===== config.mk =====
export PLATFORM = asap7
export DESIGN_NAME = coin_validator
export DESIGN_NICKNAME = d
export VERILOG_FILES = /design/src/rtl/coin_validator.sv
export SDC_FILE = /design/constraint.sdc
export NUM_CORES = 1
export LEC_CHECK = 0
export BUFFER_PORTS_ARGS = -buffer_cell BUFx2_ASAP7_75t_R
export CAP_MARGIN = 20
export CORE_UTILIZATION = 45
export CORNER = BC
export CTS_CLUSTER_SIZE = 12
export DETAILED_ROUTE_END_ITERATION = 8
export SYNTH_ARGS = -nofsm -noshare
export SYNTH_HDL_FRONTEND = slang
export SYNTH_SLANG_ARGS = --single-unit

===== constraint.sdc =====
# times in ps, capacitances in fF
create_clock -name clk -period 460 [get_ports clk]
set_input_delay 92 -clock clk [delete_from_list [all_inputs] [get_ports clk]]
set_output_delay 92 -clock clk [all_outputs]
set_load 2 [all_outputs]

===== src/rtl/coin_validator.sv =====
// Coin-width classifier: times the synchronised sensor high pulse, classifies it
// into dime/nickel/quarter/reject windows and keeps a saturating credit total.
module coin_validator #(
   parameter int DIME_MIN    = 2,
   parameter int DIME_MAX    = 4,
   parameter int NICKEL_MIN  = 6,
   parameter int NICKEL_MAX  = 8,
   parameter int QUARTER_MIN = 10,
   parameter int QUARTER_MAX = 12,
   parameter int JAM_CYCLES  = 64,
   parameter int CREDIT_W    = 12,
   parameter int DIME_VAL    = 10,
   parameter int NICKEL_VAL  = 5,
   parameter int QUARTER_VAL = 25
) (
   input  logic                clk,
   input  logic                reset,
   input  logic                coinSensor,
   input  logic                credit_clr,
   output logic                dimeDetected,
   output logic                nickelDetected,
   output logic                quarterDetected,
   output logic                coinReject,
   output logic                jam,
   output logic [CREDIT_W-1:0] credit
);

   localparam int CW  = $clog2(JAM_CYCLES + 1);
   localparam int CVW = CREDIT_W + 1;

   localparam logic [CW-1:0] DMIN = CW'(DIME_MIN);
   localparam logic [CW-1:0] DMAX = CW'(DIME_MAX);
   localparam logic [CW-1:0] NMIN = CW'(NICKEL_MIN);
   localparam logic [CW-1:0] NMAX = CW'(NICKEL_MAX);
   localparam logic [CW-1:0] QMIN = CW'(QUARTER_MIN);
   localparam logic [CW-1:0] QMAX = CW'(QUARTER_MAX);
   localparam logic [CW-1:0] JAMC = CW'(JAM_CYCLES);

   localparam logic [CVW-1:0] DVAL = CVW'(DIME_VAL);
   localparam logic [CVW-1:0] NVAL = CVW'(NICKEL_VAL);
   localparam logic [CVW-1:0] QVAL = CVW'(QUARTER_VAL);

   if (!(DIME_MIN >= 1 && DIME_MIN <= DIME_MAX && DIME_MAX < NICKEL_MIN &&
         NICKEL_MIN <= NICKEL_MAX && NICKEL_MAX < QUARTER_MIN &&
         QUARTER_MIN <= QUARTER_MAX && QUARTER_MAX < JAM_CYCLES &&
         DIME_VAL < 2**CREDIT_W && NICKEL_VAL < 2**CREDIT_W &&
         QUARTER_VAL < 2**CREDIT_W)) begin : gParamCheck
      $error("coin_validator: windows must ascend, be disjoint and lie below JAM_CYCLES");
   end

   typedef enum logic [1:0] {WAIT_LOW, IDLE, MEASURE} state_t;

   state_t          state;
   logic            s1, s2;
   logic [1:0]      syncVld;
   logic [CW-1:0]   cnt;

   logic                isDime, isNickel, isQuarter, accept;
   logic [CVW-1:0]      addVal, sum;
   logic [CREDIT_W-1:0] base, nextCredit;

   // syncVld marks when s2 holds a genuine sample rather than its reset value,
   // so a coin still in the chute at reset release is not mistaken for a fall.
   always_ff @(posedge clk or negedge reset) begin
      if (!reset) begin
         s1      <= 1'b0;
         s2      <= 1'b0;
         syncVld <= 2'b00;
      end else begin
         s1      <= coinSensor;
         s2      <= s1;
         syncVld <= {syncVld[0], 1'b1};
      end
   end

   always_comb begin
      isDime    = (cnt >= DMIN) && (cnt <= DMAX);
      isNickel  = (cnt >= NMIN) && (cnt <= NMAX);
      isQuarter = (cnt >= QMIN) && (cnt <= QMAX);
      accept    = isDime | isNickel | isQuarter;
      addVal    = '0;
      if (isDime)    addVal = DVAL;
      if (isNickel)  addVal = NVAL;
      if (isQuarter) addVal = QVAL;
      // clear applies before the add
      base       = credit_clr ? '0 : credit;
      sum        = {1'b0, base} + addVal;
      nextCredit = sum[CREDIT_W] ? {CREDIT_W{1'b1}} : sum[CREDIT_W-1:0];
   end

   always_ff @(posedge clk or negedge reset) begin
      if (!reset) begin
         state           <= WAIT_LOW;
         cnt             <= '0;
         dimeDetected    <= 1'b0;
         nickelDetected  <= 1'b0;
         quarterDetected <= 1'b0;
         coinReject      <= 1'b0;
         jam             <= 1'b0;
         credit          <= '0;
      end else begin
         dimeDetected    <= 1'b0;
         nickelDetected  <= 1'b0;
         quarterDetected <= 1'b0;
         coinReject      <= 1'b0;
         credit          <= base;
         case (state)
            WAIT_LOW: begin
               if (syncVld[1] && !s2) begin
                  state <= IDLE;
                  jam   <= 1'b0;
               end
            end
            IDLE: begin
               if (s2) begin
                  state <= MEASURE;
                  cnt   <= CW'(1);
               end else begin
                  cnt <= '0;
               end
            end
            MEASURE: begin
               if (s2) begin
                  if (cnt + 1'b1 == JAMC) begin
                     state <= WAIT_LOW;
                     jam   <= 1'b1;
                  end else begin
                     cnt <= cnt + 1'b1;
                  end
               end else begin
                  state           <= IDLE;
                  dimeDetected    <= isDime;
                  nickelDetected  <= isNickel;
                  quarterDetected <= isQuarter;
                  coinReject      <= !accept;
                  if (accept) credit <= nextCredit;
               end
            end
            default: state <= WAIT_LOW;
         endcase
      end
   end

endmodule


==> metrics.csv, run 1 <==
metric,value,unit
final WL,554,µm
setup TNS,0,ps
first-pass GRT wire length,921,µm
clk sinks,30,
Clock Skew,3.419,ps
final period utilization,66.17,%
top-area cell type share of the netlist area,35.73,%
Boundary Pins,21,
startpoint types,flop,
Yosys warnings,1,
most frequent cells in the layout,"TIEHIx1, DFFASRHQNx1, INVx1, BUFx2, AO21x1",
register area share after synthesis,35.73,%
max incr delay on CP,75,ps
minimum clock period,304.4,ps
CTS Buf Count,5,
placed insts,332,
vias,2128,
Post-synth ARST share,100.0,%
die height,10.41,µm
Pwr Total,251.2,µW
max_cap viols,0,
fin nets,284,
hold_buf cts,0,
initial detailed-routing violation count,49,
Rel. slew slack,68.13,%
"flops & latches, synth",30,
launching point of the worst reg2reg path,cnt[3]$_DFFE_PN0P_,
Combinational Power Share,42.2,%
"CP delay by family, top",simple AND/OR/NAND/NOR gates,
HP Class,reg -> reg,
Clock transition at path regs,20,ps
gr ovfl total,0,
vias per cell,6.296,
sequential power share,35.4,%
leak pwr,17.82,nW
count of pins over their slew limit,0,
Starting Density,46.95,%
top_reg_cell synth,DFFASRHQNx1,
count of antenna diodes in the layout,0,
Max Root-Sink Buffers,2,
CTS tree,built,
final core utilization,52.09,%
CP max stage cell,DFFASRHQNx1,
Synth-to-Final Area Change,10.95,%
post-synth top area cell,DFFASRHQNx1,
port bufs,20,
Syn Inst Count,235,
routed wl M4,46,µm
flop-to-flop setup slack,156,ps
VDD IR-drop max,0.001973,V
fmax,3285,MHz
worst-path maximum fanout,9,
"most used cell, CP",AO21x1,
Power Density,7115,nW/µm²
vias in the first global route,1953,
total track usage,6.503,%
Pre-antenna DRT Iters,3,
CTS resizes,0,
DPL Wire Length,420.2,µm
die area,108.4,µm²
Post-Syn Area per Cell,0.1354,µm²
CTS H-Tree Depth,2,
Switching Power,107.6,µW
DIE WIDTH,10.41,µm
Setup Buffers After CTS,0,
clock network fraction of design power,22.4,%
"Req. time, crit path",483,ps
largest cells by area after synthesis,"DFFASRHQNx1, AO21x1, AOI21x1",
Worst Setup SP,cnt[3]$_DFFE_PN0P_,
crit path DAT,327,ps
Worst Path Buf+Inv,1,
DRC Markers,0,
Worst Hold Launch,s1$_DFF_PN0_,
DR top layer,M5,
crit path kind,reg -> reg,
non-filler instance count after layout,338,
worst-skew pair later-pin latency,37,ps
Pint,143.6,µW
fillcell total,397,
DRT antenna net count,0,
mapped cell area,31.83,µm²
M2 wire length,246,µm
Hold Slack,30.91,ps
RSZ-0062 raised after global routing,false,
Crit. End Element,flop,
final setup fails,0,
Final Hold Viols,0,
"commonest non-fill, non-tap cell in the layout",TIEHIx1,
Netlist cell types,41,
Switching Fraction,42.83,%
placer congestion estimate,0.5590,
row cnt,30,
largest net degree at the start of global routing,31,
status,"complete, no violations",
CTS Root Cell,BUFx2,
cell chain of the critical path,INVx2 > OR3x1 > AO21x1 > NAND2x2 > AND2x4 > AO21x1 > AND5x2 > OA21x2,
Slew @ Worst Pin,102.0,ps
share of layout cells above drive strength 1,30.94,%
M3 wire length,252,µm
Core Footprint,67.80,µm²
Wirelength per Cell,1.639,µm
## registers in the layout, indices dropped and copies added, names as in the netlist
| name | cells |
|---|---|
| cnt | 7 |
| s2 | 1 |
| quarterDetected | 1 |
| syncVld | 2 |
| state | 2 |
| coinReject | 1 |
| nickelDetected | 1 |
| s1 | 1 |
| jam | 1 |
| dimeDetected | 1 |
| credit | 12 |
## cells by family (layout without fill, tap and decap cells)
family          count (synthesis)  count (layout)  share of synthesized area, %
buf+inv                        47              60                         9.895
simple gates                   82              82                         25.01
compound gates                 64              64                         23.45
other cells                     1              31                        0.1374
fa+ha+maj                       1               1                        0.6413
xor+xnor                       10              10                         5.131
flops                          30              30                         35.73
## worst paths after layout
kind | end | cells past startpoint
worst max register to register | credit[11]$_DFF_PN0_ | 8
worst max-delay path | credit[11]$_DFF_PN0_ | 8
max in group asynchronous | credit[9]$_DFF_PN0_ | 1
worst min register to register | s2$_DFF_PN0_ | 1
min in group asynchronous | s1$_DFF_PN0_ | 1
worst min-delay path | s2$_DFF_PN0_ | 1
## worst reg2reg max path, delay by kind of cell (launching register included)
kind	cells	stage delay (ps)
simple gates	4	105
flops	1	75
buf+inv	1	18
compound gates	3	93
## cell usage after synthesis, types with 5 or more instances
library cell	number
AOI22x1	5
BUFx6f	8
OA211x2	11
NAND2x1	10
XNOR2x2	7
OA21x2	5
NOR2x1	15
OR3x1	13
OR2x2	12
AOI21x1	12
INVx1	29
AO21x1	16
AND3x1	10
DFFASRHQNx1	30
AND2x2	7
## routing by layer
metal	GRT usage, %	vias up
M1	-	842
M2	16.24	1193
M3	12.07	83
M4	2.180	10
M5	1.345	0
M6	0	0
M7	0	-
## power by group through the flow
stage / clock (mW) / sequential (mW) / combinational (mW)
2_1_floorplan: 0 / 0.0848 / 0.106
6_report: 0.0563 / 0.0889 / 0.106
3_3_place_gp: 0 / 0.0909 / 0.106
4_1_cts: 0.0583 / 0.0888 / 0.106
3_5_place_dp: 0 / 0.0909 / 0.106
5_1_grt: 0.0612 / 0.0897 / 0.111
## layout make-up
cell class                 instances  area [µm²]  share of cell area (%)
clock buffer                       6      0.5395                   1.528
inverter                          34       1.575                   4.459
multi-input combinational        157       17.26                   48.89
sequential                        30       11.37                   32.20
tap                               60       1.750                   4.955
tie                               31       1.356                   3.840
timing repair buffer              20       1.458                   4.129
## stage by stage
step	area (µm²)	setup slack, ps
floorplan	33.14	171.1
global placement	34.77	131.5
detailed placement	34.77	127.1
CTS	35.31	158.9
global route	35.31	149.9
finish	35.31	155.6
(Power assumes the default switching activity.)
==> run 2, diff against run 1 <==
==> constraint.sdc (replaced) <==
# times in ps, capacitances in fF
create_clock -name clk -period 291 [get_ports clk]
set_input_delay 58.2 -clock clk [delete_from_list [all_inputs] [get_ports clk]]
set_output_delay 58.2 -clock clk [all_outputs]
set_load 2 [all_outputs]
==> run 2 against run 1 <==
Compared with the run above:
- final area grew 3.8%
- critical path depth up 3
- wire length is 2.0% higher
- clock-buffer cell count rose by 2
- via count increased by 2.1%
- die area unchanged
- register-to-register slack worse by 140 ps
- global-route usage about the same
- power is 77% higher
- clock power is 120% higher
- largest cell class unchanged
==> metrics.csv, run 2 (synthesis gave the netlist of run 1 again) <==
metric,value,unit
gr ovfl total,0,
Reg2Reg Depth,11,
Worst Hold Launch,coinSensor,
Critical Path Stages,11,
Reg area,11.37,µm²
initial detailed-routing violation count,33,
final setup fails,0,
final period utilization,93.86,%
placer congestion estimate,0.5538,
Switching Fraction,40.00,%
RR Endpoint,credit[4]$_DFF_PN0_,
first-pass GRT wire length,918,µm
Rel. slew slack,69.27,%
DRC Markers,0,
Pre-antenna DRT Iters,3,
vias per cell,6.170,
largest net degree at the start of global routing,31,
leak pwr,19.64,nW
Worst Path Buf+Inv,0,
max FFs per register,12,
count of antenna diodes in the layout,0,
Starting Density,46.95,%
flop-to-flop setup slack,18,ps
CTS resizes,0,
Final Instance Area,36.67,µm²
share of layout cells above drive strength 1,34.25,%
"CP delay by family, top",compound AO/OA/AOI/OAI gates,
vias,2172,
fin nets,296,
Pwr Total,444.7,µW
Clock transition at path regs,21,ps
most frequent cells in the layout,"TIEHIx1, DFFASRHQNx1, INVx1, BUFx2, AO21x1",
Max Root-Sink Buffers,2,
Wirelength per Cell,1.605,µm
status,"complete, no violations",
"Req. time, crit path",325,ps
Synth-to-Final Area Change,15.21,%
DIE WIDTH,10.41,µm
Combinational Power Share,41.4,%
Worst Setup SP,cnt[2]$_DFFE_PN0P_,
largest registers,"credit x12, cnt x7",
clock network fraction of design power,27.3,%
"most used cell, CP",AOI22x1,
die area,108.4,µm²
worst-path maximum fanout,9,
final WL,565,µm
launching point of the worst reg2reg path,cnt[2]$_DFFE_PN0P_,
count of pins over their slew limit,0,
CP Capture Point,credit[4]$_DFF_PN0_,
Slew @ Worst Pin,98.33,ps
vias in the first global route,1970,
cell chain of the critical path,XNOR2x1 > NAND2x1 > AND4x1 > FAx1 > AO21x1 > AO31x2 > AOI22x1 > OAI22x1 > OR3x1 > AOI22x1 > AOI21x1,
placed insts,344,
row cnt,30,
hold_buf cts,0,
startpoint types,flop,
minimum clock period,273.1,ps
Placed Area,35.82,µm²
HP Class,in -> reg,
Setup Buffers After CTS,0,
CTS H-Tree Depth,2,
worst-skew pair later-pin latency,37,ps
max_cap viols,0,
Largest Register,credit,
footprint of the multi-input gates,17.26,µm²
"commonest non-fill, non-tap cell in the layout",TIEHIx1,
Hold Slack,17.86,ps
CTS Root Cell,BUFx2,
fillcell total,393,
non-filler instance count after layout,352,
DPL Wire Length,440.4,µm
CTS tree,built,
Pint,266.8,µW
CP max stage cell,DFFASRHQNx1,
Final Hold Viols,0,
Power Density,12130,nW/µm²
crit path kind,reg -> reg,
port bufs,20,
Core Footprint,67.80,µm²
fmax,3661,MHz
max incr delay on CP,68,ps
clk sinks,30,
RSZ-0062 raised after global routing,false,
die height,10.41,µm
crit path DAT,307,ps
CTS Buf Count,5,
Clock Skew,2.881,ps
setup TNS,0,ps
DRT antenna net count,0,
Boundary Pins,21,
sequential power share,31.3,%
Switching Power,177.9,µW
total track usage,6.511,%
Crit. End Element,flop,
VDD IR-drop max,0.003998,V
-- run 2: changes by cell type in the layout (fill, tap and decap cells not counted) --
cell and delta:
BUFx12 +1, BUFx2 +1, BUFx3 +12
-- run 2: worst min path at each step --
stage	to	cells after the start
after floorplan	s2$_DFF_PN0_	1
after global placement	s2$_DFF_PN0_	1
after detailed placement	s2$_DFF_PN0_	1
after CTS	s1$_DFF_PN0_	1
after global routing	s1$_DFF_PN0_	1
final	s1$_DFF_PN0_	1
-- run 2: layout make-up --
type | count | share of cell area [%]
Multi-Input combinational cell | 157 | 47.08
Tap cell | 60 | 4.771
Inverter | 34 | 4.294
Tie cell | 31 | 3.698
Timing Repair Buffer | 32 | 6.839
Clock buffer | 8 | 2.306
Sequential cell | 30 | 31.01
-- run 2: power by group through the flow --
stage          Clock, mW  Sequential [mW]  Combinational [mW]
3_3_place_gp           0            0.142               0.185
2_1_floorplan          0            0.134               0.168
6_report           0.122            0.139               0.184
5_1_grt            0.129            0.141               0.192
3_5_place_dp           0            0.142               0.184
4_1_cts            0.124            0.139               0.185
-- run 2: routing by layer --
metal  routed length [µm]  vias to the layer above  track usage, %
M7                      0                        -               0
M6                      0                        0               0
M5                      8                        0           1.384
M4                     35                       12           2.033
M3                    265                       77           12.10
M2                    256                     1216           16.37
M1                      -                      867               -
-- run 2: through the flow --
| step | setup slack (ps) | utilization, % |
|---|---|---|
| 4_1_cts | 18.94 | 54.09 |
| 5_1_grt | 8.162 | 54.09 |
| 2_1_floorplan | 25.91 | - |
| 6_report | 17.85 | 54.09 |
| 3_5_place_dp | 20.71 | 52.84 |
| 3_3_place_gp | 21.58 | 52.84 |
